<file path="src/rtl/adder_share_arb.sv">
// Two-requester round-robin arbiter feeding one shared WIDTH-bit adder, with a
// single-entry registered result stage. Define ADDER_SHARE_ARB_SAT_EN for saturating sums.
module adder_share_arb #(
  parameter int WIDTH = 8
) (
  input  logic             clk,
  input  logic             rst,
  input  logic             ena,
  input  logic             r0_valid,
  input  logic [WIDTH-1:0] r0_a,
  input  logic [WIDTH-1:0] r0_b,
  output logic             r0_ready,
  input  logic             r1_valid,
  input  logic [WIDTH-1:0] r1_a,
  input  logic [WIDTH-1:0] r1_b,
  output logic             r1_ready,
  output logic             res_valid,
  input  logic             res_ready,
  output logic             res_id,
  output logic [WIDTH-1:0] res_sum,
  output logic             res_carry
);

  typedef enum logic {EMPTY, FULL} state_e;

  state_e           state_q, state_d;
  logic             last_q, last_d;
  logic [WIDTH-1:0] sum_q, sum_d;
  logic             carry_q, carry_d;
  logic             id_q, id_d;

  logic             can_accept;
  logic             grant0, grant1;
  logic             xfer;
  logic [WIDTH-1:0] op_a, op_b;
  logic [WIDTH:0]   full_sum;
  logic [WIDTH-1:0] add_sum;
  logic             add_carry;

  // Grant depends only on valids and the pointer, never on operand values.
  always_comb begin
    can_accept = ena & ~rst & ((state_q == EMPTY) | res_ready);
    grant0     = r0_valid & (~r1_valid | last_q);
    grant1     = r1_valid & (~r0_valid | ~last_q);
    r0_ready   = can_accept & grant0;
    r1_ready   = can_accept & grant1;
    xfer       = (r0_valid & r0_ready) | (r1_valid & r1_ready);
  end

  always_comb begin
    op_a     = grant1 ? r1_a : r0_a;
    op_b     = grant1 ? r1_b : r0_b;
    full_sum = {1'b0, op_a} + {1'b0, op_b};
`ifdef ADDER_SHARE_ARB_SAT_EN
    add_carry = full_sum[WIDTH];
    add_sum   = full_sum[WIDTH] ? {WIDTH{1'b1}} : full_sum[WIDTH-1:0];
`else
    add_carry = full_sum[WIDTH];
    add_sum   = full_sum[WIDTH-1:0];
`endif
  end

  always_comb begin
    state_d = state_q;
    last_d  = last_q;
    sum_d   = sum_q;
    carry_d = carry_q;
    id_d    = id_q;
    case (state_q)
      EMPTY: if (xfer) state_d = FULL;
      FULL:  if (res_ready && !xfer) state_d = EMPTY;
      default: state_d = EMPTY;
    endcase
    // A drain without a new transfer leaves the payload registers untouched.
    if (xfer) begin
      sum_d   = add_sum;
      carry_d = add_carry;
      id_d    = grant1;
      last_d  = grant1;
    end
  end

  always_ff @(posedge clk) begin
    if (rst) begin
      state_q <= EMPTY;
      last_q  <= 1'b1;
      sum_q   <= '0;
      carry_q <= 1'b0;
      id_q    <= 1'b0;
    end else begin
      state_q <= state_d;
      last_q  <= last_d;
      sum_q   <= sum_d;
      carry_q <= carry_d;
      id_q    <= id_d;
    end
  end

  assign res_valid = (state_q == FULL);
  assign res_sum   = sum_q;
  assign res_carry = carry_q;
  assign res_id    = id_q;

endmodule

</file>
<file path="config.mk">
export PLATFORM = ihp-sg13g2
export DESIGN_NAME = adder_share_arb
export DESIGN_NICKNAME = d
export VERILOG_FILES = /design/src/rtl/adder_share_arb.sv
export SDC_FILE = /design/constraint.sdc
export NUM_CORES = 1
export LEC_CHECK = 0
export ABC_AREA = 0
export ABC_CLOCK_PERIOD_IN_PS = 1690
export BUFFER_PORTS_ARGS = -buffer_cell sg13g2_buf_2
export CORE_AREA = 20 20 88 91
export DETAILED_ROUTE_END_ITERATION = 16
export DIE_AREA = 0 0 108 111
export PLACE_DENSITY = 0.88
export SYNTH_ARGS = -nofsm -noshare
export SYNTH_HDL_FRONTEND = slang
export SYNTH_SLANG_ARGS = --single-unit
</file>
<file path="constraint.sdc">
create_clock -name clk -period 1.69 [get_ports clk]
set_input_delay 0.2535 -clock clk [delete_from_list [all_inputs] [get_ports clk]]
set_output_delay 0.2535 -clock clk [all_outputs]
set_load 0.01 [all_outputs]
</file>
### Word-level counts from Yosys, hierarchy flattened

Index checks and enable logic that the tools add are counted.

| storage, ports and cells | value |
|---|---|
| input bits | 38 |
| output and inout bits | 13 |
| word-level logic and storage cells | 30 |
| register bits after elaboration | 12 |

| cells by class | value |
|---|---|
| bitwise logic cells | 17 |
| reductions and logical operators | 2 |
| add/subtract/negate cells | 1 |
| multiplexer cells | 5 |

Operators with widths:

| kind | number |
|---|---|
| $mux 8 | 2 |
| $add 8x8->9 | 1 |
| $and 1x1->1 | 8 |
| $not 1->1 | 5 |
| $or 1x1->1 | 4 |
| $mux 1 | 2 |
| $pmux 1 s2 | 1 |
| $logic_and 1x1->1 | 1 |
| $logic_not 1->1 | 1 |

### Depth between registers and ports, before layout

Gate-level depths: netlist (run 1).

| logic depth | value |
|---|---|
| depth after elaboration | 10 |
| gate-level depth with buffers | 9 |
| mapped depth without buffers | 9 |

### Worst setup path before layout (run 1)

No wires, ideal clock.

| path | value |
|---|---|
| path kind | input to register |
| from | input port r1_valid |
| to | register sum_q[7] (netlist: res_sum[7]) |
| cell stages on the path | 9 |
| setup time | 0.128 ns |
| data required time | 1.562 ns |
| setup slack | 0.240 ns |
| path buffers | 0 |
| arrival | 1.322 ns |
| path through | inv_1 a21oi_2 mux2_1 a21o_1 a21o_1 o21ai_1 nand3b_1 xnor2_1 o21ai_1 |

| on the way | value |
|---|---|
| cells in the longest elaborated chain, start to end | 6 |
| elaborated cells between the ends (all ways) | 12 |
| classes of those cells | add/sub (1); mux (2); bitwise (9) |

Ends and longest elaborated chain:

| what | line | RTL |
|---|---|---|
| start, declared | 13 | `input logic r1_valid,` |
| parallel branches: the longest is 6 deep, another holds $add 8x8->9 | - |  |
| end signal, assigned | 93 | `sum_q <= sum_d;` |
| end, declared | 28 | `logic [WIDTH-1:0] sum_q, sum_d;` |

Parallel ways; which one is timed is not known.
A chain may end at the register's enable or synchronous reset.

### Worst setup path in the final report (run 1)

| path | value |
|---|---|
| from | input port r0_b[0] |
| to | register sum_q[7] (netlist: res_sum[7]) |

| on the way | value |
|---|---|
| cells in the longest elaborated chain, start to end | 2 |

Ends and longest elaborated chain:

| what | line | RTL |
|---|---|---|
| start, declared | 11 | `input logic [WIDTH-1:0] r0_b,` |
| $mux 8 | 52 | `op_b = grant1 ? r1_b : r0_b;` |
| $add 8x8->9 | 53 | `full_sum = {1'b0, op_a} + {1'b0, op_b};` |

No other way between the ends.

==> impl_metrics.ini, run 1 <==
[run_status]
outcome = finished, final reports clean

[floorplan]
core-area_mm2 = 0.004605
die_h_um = 111
die_area_mm2 = 0.01199
rows = 18
die_w_um = 108
pin_count = 51
start_util_pct = 47.64
n_tap_cell = 0

[setup_path]
crit_chain = buf_2, nand3_1, nand3_1, mux2_1, a21o_1, a21o_1, o21ai_1, nand3b_1, xnor2_1, o21ai_1
end_kind = flip-flop
required_ns = 1.73
cp_max_fo = 4
slowest_stage = mux2_1
setup.worst_path.class = input pin to flip-flop
arrival_ns = 1.47
startpoint_type = input pin
critPathMaxStageDelay_ns = 0.19
cp_top_family = compound AO/OA/AOI/OAI gates
critPathBufInv = 1

[detailed_routing]
drt-total-wl_um = 5065
via_per_inst = 5.439
drt-pass1-iter-count = 4
wire_per_inst_um = 20.76
drc = 0
vias = 1327
drtIter0Drc = 57
drtAntennaViolNets = 0

[sta]
drv_fanout = 0
period_share_pct = 84.19
relSlewSlack_pct = 90.74
final.setup.worst_slack_ns = 0.2671
tightest_slew_ns = 0.2322
fmax_mhz = 702.8
tns_ns = 0
finalClockSkew_ns = 0.003916
drv_slew = 0
rsz0062_at_grt = no
final_hold_viol_count = 0
setup_viol_count_final = 0
post-route-min-period_ns = 1.423

[power]
p_per_area_mw_per_mm2 = 263.6
p_leak_nw = 124.8
report.power.total_mw = 0.7338
peakVddDrop_uv = 1413

[logic_synthesis]
synth_largest_area_cell = dfrbpq_1
ys_ff_latch = 12
ys_top_cells_by_area = dfrbpq_1, xnor2_1, o21ai_1
avgSynthCellArea_um2 = 12.46
synthesis.area_mm2 = 0.002194
ys_types = 27
synth_top_area_share_pct = 26.80
yosysSeqAreaShare_pct = 26.80
syn_inst = 176
yosys_warnings = 1

[global_route]
grt_overflow = 0
antenna_found_initial = 0
grtUsageTotal_pct = 5.828
grt_max_degree = 9
grt_pass1_wl_um = 7977
grt_pass1_vias = 1369

[cts]
root_buffer = buf_2
clk_latency_ns = 0.17
cts.sinks = 12
clkTransAtPathRegs_ns = 0.07
cts_setup_buffers = 0
cts_buffer_depth = 2
h-tree-depth = 1
cts_buffers = 3
ctsResizeCount = 0
cts_tree = built
cts_hold_buf = 0

[finish]
n_fill_cell = 271
finish.instance_area_mm2 = 0.002783
diodes = 0
final_net_count = 284
final_common_cell = buf_2
final_util_pct = 60.44
most-common-layout-cells = buf_2, nand2_1, nor2_1, o21ai_1, a21oi_1
layout-drive-gt1-share_pct = 22.95
syn2layout_area_growth_pct = 26.88

[place]
hpwl_um = 4388
port_buffers = 50
pre_cts_ws_ns = 0.09960
gp_congestion = 0.5501
post_dp_cell_area_mm2 = 0.002756

[min_path]
hold_path.class = input pin to flip-flop

[flow_run]
cap_violations = 0
-- layer usage --
layer / GRT usage [%] / vias up / part of all wire [%] / routed length, um
Metal1: - / 739 / - / -
Metal2: 15.58 / 562 / 55 / 2802
Metal3: 8.755 / 26 / 42 / 2150
Metal4: 0 / 0 / 2.2 / 112
Metal5: 0 / - / 0 / 0
-- area by class of cell --
| class | count | area [um2] | area share, % |
|---|---|---|---|
| Sequential cell | 12 | 587.9 | 21.12 |
| Inverter | 8 | 43.55 | 1.565 |
| Multi-Input combinational cell | 151 | 1526 | 54.82 |
| Tie cell | 12 | 87.09 | 3.129 |
| Clock buffer | 3 | 27.22 | 0.9778 |
| Timing Repair Buffer | 58 | 511.7 | 18.38 |
-- final timing paths --
| kind | start | to | slack [ns] | cells past startpoint |
|---|---|---|---|---|
| worst max-delay path | r0_b[0] | res_sum[7] | 0.27 | 10 |
| worst min-delay path | rst | res_sum[0] | 0.26 | 2 |
| worst max register to register | last_q | res_sum[7] | 0.27 | 8 |
| worst min register to register | res_sum[5] | res_sum[5] | 0.30 | 2 |
-- registers in the layout (all words and copies together), names as in the netlist --
signal     count
res_sum        8
last_q         1
res_carry      1
res_id         1
res_valid      1
-- per-stage QoR --
step	instances	hold WS [ns]
finish	244	0.2600
global placement	241	0.2773
CTS	244	0.2539
global route	244	0.2668
floorplan	187	0.2919
detailed placement	241	0.2801
-- power by group --
group / switching [mW] / total (mW) / internal (mW)
combinational: 0.125 / 0.233 / 0.108
clock: 0.0540 / 0.0895 / 0.0355
sequential: 0.00649 / 0.411 / 0.405
-- synth_stat cells, drive strengths merged --
cell / n
nand2: 22
nor2: 20
o21ai: 19
a21oi: 18
xnor2: 15
dfrbpq: 12
nand3: 11
inv: 8
xor2: 8
a21o: 6
and2: 5
buf: 4
nand2b: 4
a221oi: 3
a22oi: 3
and3: 3
nor3: 3
mux2: 2
nand4: 2
nor2b: 2
or2: 2
nand3b: 1
or3: 1
or4: 1
tiehi: 1
-- worst register-to-register path: stages (launching register included) --
cell      delay [ns]
dfrbpq_1        0.21
a21oi_2         0.10
mux2_1          0.23
a21o_1          0.16
a21o_1          0.15
o21ai_1         0.11
nand3b_1        0.14
xnor2_1         0.13
o21ai_1         0.08
-- cells by family after synthesis --
logic type	synth area share, %
xor+xnor	15.22
buf+inv	3.309
flops	26.80
mux	1.654
compound gates	22.74
simple gates	29.94
other cells	0.3309
(Power assumes the default switching activity.)
==> run 2, diff against run 1 <==
--- a/config.mk
+++ b/config.mk
@@ -6,7 +6,7 @@
 export NUM_CORES = 1
 export LEC_CHECK = 0
 export ABC_AREA = 0
-export ABC_CLOCK_PERIOD_IN_PS = 1690
+export ABC_CLOCK_PERIOD_IN_PS = 1500
 export BUFFER_PORTS_ARGS = -buffer_cell sg13g2_buf_2
 export CORE_AREA = 20 20 88 91
 export DETAILED_ROUTE_END_ITERATION = 16
==> constraint.sdc (replaced) <==
create_clock -name clk -period 1.5 [get_ports clk]
set_input_delay 0.225 -clock clk [delete_from_list [all_inputs] [get_ports clk]]
set_output_delay 0.225 -clock clk [all_outputs]
set_load 0.01 [all_outputs]
==> run 2 against run 1 <==
Via count up 0.45%; power rose by 13%; clock power increased by 14%; worst hold slack lost 0.025 ns; cell count increased by 2.0%; highest routed layer unchanged; non-clock buffer count is 5 higher; die area unchanged; first-iteration DRC count up 25%; sequential power rose by 13%.
==> impl_metrics.ini, run 2 (synthesis results as in run 1) <==
[floorplan]
rows = 18
n_tap_cell = 0
die_w_um = 108
start_util_pct = 47.64
pin_count = 51
die_h_um = 111
die_area_mm2 = 0.01199
core-area_mm2 = 0.004605

[finish]
final_util_pct = 61.31
largest_register_ffs = 8
final_net_count = 289
layout-drive-gt1-share_pct = 23.29
syn2layout_area_growth_pct = 28.70
n_fill_cell = 281
diodes = 0
most-common-layout-cells = buf_2, nand2_1, nor2_1, o21ai_1, a21oi_1
fin_cells = 249
finish.instance_area_mm2 = 0.002823
final_common_cell = buf_2

[setup_path]
ff2ff_setup_slack_ns = 0.13
startpoint_type = flip-flop
r2r-end = res_sum[7]
reg2reg_from = last_q
r2r_cells = 8
required_ns = 1.55
end_kind = flip-flop
arrival_ns = 1.41
setup.worst_path.class = flip-flop to flip-flop
cp_max_fo = 4

[run_status]
outcome = finished, final reports clean

[power]
report.power.total_mw = 0.8318
peakVddDrop_uv = 1161
p_leak_nw = 120.8
p_per_area_mw_per_mm2 = 294.6

[cts]
root_buffer = buf_2
cts_tree = built
clk_latency_ns = 0.17
h-tree-depth = 1
cts_buffers = 3
clkTransAtPathRegs_ns = 0.07
cts_setup_buffers = 0
cts.sinks = 12
cts_buffer_depth = 2

[detailed_routing]
drtAntennaViolNets = 0
drt-pass1-iter-count = 4
wire_per_inst_um = 19.68
drtIter0Drc = 71
vias = 1333
drc = 0
via_per_inst = 5.353
drt-total-wl_um = 4901

[sta]
worst_hold_slack_ns = 0.2348
rsz0062_at_grt = no
final_hold_viol_count = 0
period_share_pct = 91.23
tightest_slew_ns = 0.2399
finalClockSkew_ns = 0.002388
drv_fanout = 0
relSlewSlack_pct = 90.43
setup_viol_count_final = 0
drv_slew = 0
fmax_mhz = 730.8
post-route-min-period_ns = 1.368

[global_route]
antenna_found_initial = 0
grt_overflow = 0
grt_max_degree = 9
grtUsageTotal_pct = 5.639
grt_pass1_vias = 1368
grt_pass1_wl_um = 7754

[place]
hpwl_um = 4280
placed_cells = 246
post_dp_cell_area_mm2 = 0.002794
port_buffers = 50
gp_congestion = 0.5520

[min_path]
hold_path.class = input pin to flip-flop
hold_start = rst
whs_endpoint = res_sum[6]
holdPathStages = 2

[flow_run]
cap_violations = 0
[run 2: where the power goes]
| part | total, mW | internal, mW | switching [mW] |
|---|---|---|---|
| Clock | 0.102 | 0.0400 | 0.0618 |
| Sequential | 0.463 | 0.456 | 0.00708 |
| Combinational | 0.267 | 0.125 | 0.142 |
| Total | 0.832 | 0.621 | 0.211 |
[run 2: final cells by class]
class	instances	area (um2)	share of cell area, %
Clock buffer	3	27.22	0.9640
Inverter	8	43.55	1.542
Multi-Input combinational cell	151	1526	54.05
Sequential cell	12	587.9	20.82
Tie cell	12	87.09	3.085
Timing Repair Buffer	63	551.6	19.54
[run 2: how the worst max path moves through the flow]
stage          startpoint         end  depth (start not counted)
2_1_floorplan    r1_valid  res_sum[7]                          9
6_report           last_q  res_sum[7]                          8
3_5_place_dp     r1_valid  res_sum[7]                         12
5_1_grt            last_q  res_sum[7]                          8
4_1_cts            last_q  res_sum[7]                         10
3_3_place_gp     r1_valid   res_carry                         11
[run 2: metal layers]
metal / vias up / track usage (%) / routed length, um
Metal1: 747 / - / -
Metal4: 0 / 0 / 42
Metal2: 574 / 14.68 / 2723
Metal3: 12 / 8.755 / 2136
Metal5: - / 0 / 0
[run 2: critical path, stage by stage (launching register included)]
cell and delay [ns]:
dfrbpq_1 0.21, a21oi_2 0.09, mux2_1 0.18, a21o_1 0.15
a21o_1 0.16, o21ai_1 0.11, nand3b_1 0.15, xnor2_1 0.13
o21ai_1 0.08
[run 2: timing repair]
action                                  in CTS  in global routing
hold buffers                                 0                  0
resized for setup                            0                  1
endpoints found under the setup margin       0                  2
[run 2: per-stage QoR]
| stage | setup slack, ns | TNS [ns] |
|---|---|---|
| after floorplan | 0.07880 | 0 |
| after global placement | 0.03172 | 0 |
| after detailed placement | -0.01243 | -0.01529 |
| after CTS | 0.1016 | 0 |
| after global routing | 0.004238 | 0 |
| final | 0.1316 | 0 |
==> run 3, diff against run 2 <==
--- a/config.mk
+++ b/config.mk
@@ -11,7 +11,7 @@
 export CORE_AREA = 20 20 88 91
 export DETAILED_ROUTE_END_ITERATION = 16
 export DIE_AREA = 0 0 108 111
-export PLACE_DENSITY = 0.88
+export PLACE_DENSITY = 0.77
 export SYNTH_ARGS = -nofsm -noshare
 export SYNTH_HDL_FRONTEND = slang
 export SYNTH_SLANG_ARGS = --single-unit
==> run 3 against run 2 <==
Clock skew decreased by 0.00098 ns; first-iteration DRC count down 55%; die area did not move; critical path depth unchanged; register-to-register slack gained 0.03 ns; via count is 4.2% lower; cell area is essentially flat; cell count stayed put; count of clock-buffer cells in the layout did not move; largest cell class unchanged; largest power group unchanged; highest routed layer unchanged.
==> impl_metrics.ini, run 3 (synthesis results as in run 1) <==
[detailed_routing]
drt-total-wl_um = 4631
drtAntennaViolNets = 0
drt-pass1-iter-count = 4
drtIter0Drc = 32
wire_per_inst_um = 18.60
via_per_inst = 5.129
vias = 1277
drc = 0

[floorplan]
core-area_mm2 = 0.004605
n_tap_cell = 0
start_util_pct = 47.64
die_w_um = 108
rows = 18
die_h_um = 111
die_area_mm2 = 0.01199
pin_count = 51

[cts]
cts_buffer_depth = 2
h-tree-depth = 1
cts_setup_buffers = 0
cts_buffers = 3
cts_hold_buf = 0
ctsResizeCount = 0
clkTransAtPathRegs_ns = 0.06
clk_latency_ns = 0.16
cts.sinks = 12
cts_tree = built
root_buffer = buf_2

[flow_run]
cap_violations = 0

[finish]
n_fill_cell = 273
diodes = 0
syn2layout_area_growth_pct = 28.78
finish.instance_area_mm2 = 0.002825
most-common-layout-cells = buf_2, nand2_1, nor2_1, o21ai_1, a21oi_1
largest_register_ffs = 8
layout-drive-gt1-share_pct = 23.69
multi_input_area_mm2 = 0.001526
final_common_cell = buf_2
regArea_um2 = 587.9
final_net_count = 289

[power]
report.power.total_mw = 0.8265
clkPwrFrac_pct = 11.8
pwr-share-seq_pct = 56.1
p_leak_nw = 122.8
sw_frac_of_total_pct = 24.68
power.switching_mw = 0.2040
peakVddDrop_uv = 1066
p_per_area_mw_per_mm2 = 292.6
internal_power_mw = 0.6224
p_comb_share_pct = 32.0

[place]
post_dp_cell_area_mm2 = 0.002794
gp_congestion = 0.5314
port_buffers = 50
hpwl_um = 4076

[setup_path]
critPathMaxStageDelay_ns = 0.21
arrival_ns = 1.38
cp_top_family = compound AO/OA/AOI/OAI gates
critPathBufInv = 0
required_ns = 1.54
startpoint_type = flip-flop
setup.worst_path.class = flip-flop to flip-flop
crit_chain = a21oi_2, mux2_1, a21o_1, a21o_1, o21ai_1, nand3b_1, xnor2_1, o21ai_1
cp_max_fo = 4
end_kind = flip-flop
slowest_stage = dfrbpq_1

[sta]
relSlewSlack_pct = 90.13
tns_ns = 0
post-route-min-period_ns = 1.335
drv_fanout = 0
finalClockSkew_ns = 0.001406
drv_slew = 0
fmax_mhz = 748.9
rsz0062_at_grt = no
tightest_slew_ns = 0.2476
period_share_pct = 89.02
setup_viol_count_final = 0
final_hold_viol_count = 0

[global_route]
busiest_layer = Metal2
grt_use_metal2_pct = 14.31
grtUsageTotal_pct = 5.493
use_metal4_pct = 0
grt_max_degree = 9
antenna_found_initial = 0
grt_overflow = 0
grt_pass1_wl_um = 7574
grt_pass1_vias = 1329
use_metal3_pct = 8.521

[min_path]
hold_path.class = input pin to flip-flop

[run_status]
outcome = finished, final reports clean
run 3: changes by cell type in the layout (fill, tap and decap cells not counted):
cell and change:
buf_2 +1, buf_1 -1
run 3: power groups by stage:
| stage | combinational, mW | sequential (mW) | clock (mW) |
|---|---|---|---|
| global placement | 0.261 | 0.471 | 0 |
| global route | 0.297 | 0.465 | 0.113 |
| detailed placement | 0.264 | 0.472 | 0 |
| floorplan | 0.154 | 0.475 | 0 |
| CTS | 0.265 | 0.464 | 0.102 |
| finish | 0.265 | 0.464 | 0.0979 |
run 3: cell type report:
class                           instances  area share [%]
Multi-Input combinational cell        151           54.01
Timing Repair Buffer                   63           19.59
Sequential cell                        12           20.81
Inverter                                8           1.541
Clock buffer                            3          0.9634
Tie cell                               12           3.083
run 3: path summary, 6_finish.rpt:
| path | startpoint | endpoint | slack (ns) | cells after the start |
|---|---|---|---|---|
| worst min-delay path | rst | res_valid | 0.23 | 2 |
| worst max register to register | last_q | res_sum[7] | 0.16 | 8 |
| worst min register to register | res_sum[7] | res_sum[7] | 0.30 | 2 |
| worst max-delay path | last_q | res_sum[7] | 0.16 | 8 |
run 3: metal layers:
metal   share of wire, %  wire length (um)
Metal3                44              2015
Metal2                56              2612
Metal5                 0                 0
Metal4             0.043                 2
run 3: stage by stage:
stage	hold WS [ns]	utilization, %	instances	setup slack, ns
2_1_floorplan	0.2777	-	187	0.07880
3_3_place_gp	0.2753	60.68	246	0.02195
3_5_place_dp	0.2857	60.68	246	0.01190
4_1_cts	0.2263	61.27	249	0.1165
5_1_grt	0.2371	61.35	249	0.04125
6_report	0.2336	61.35	249	0.1647
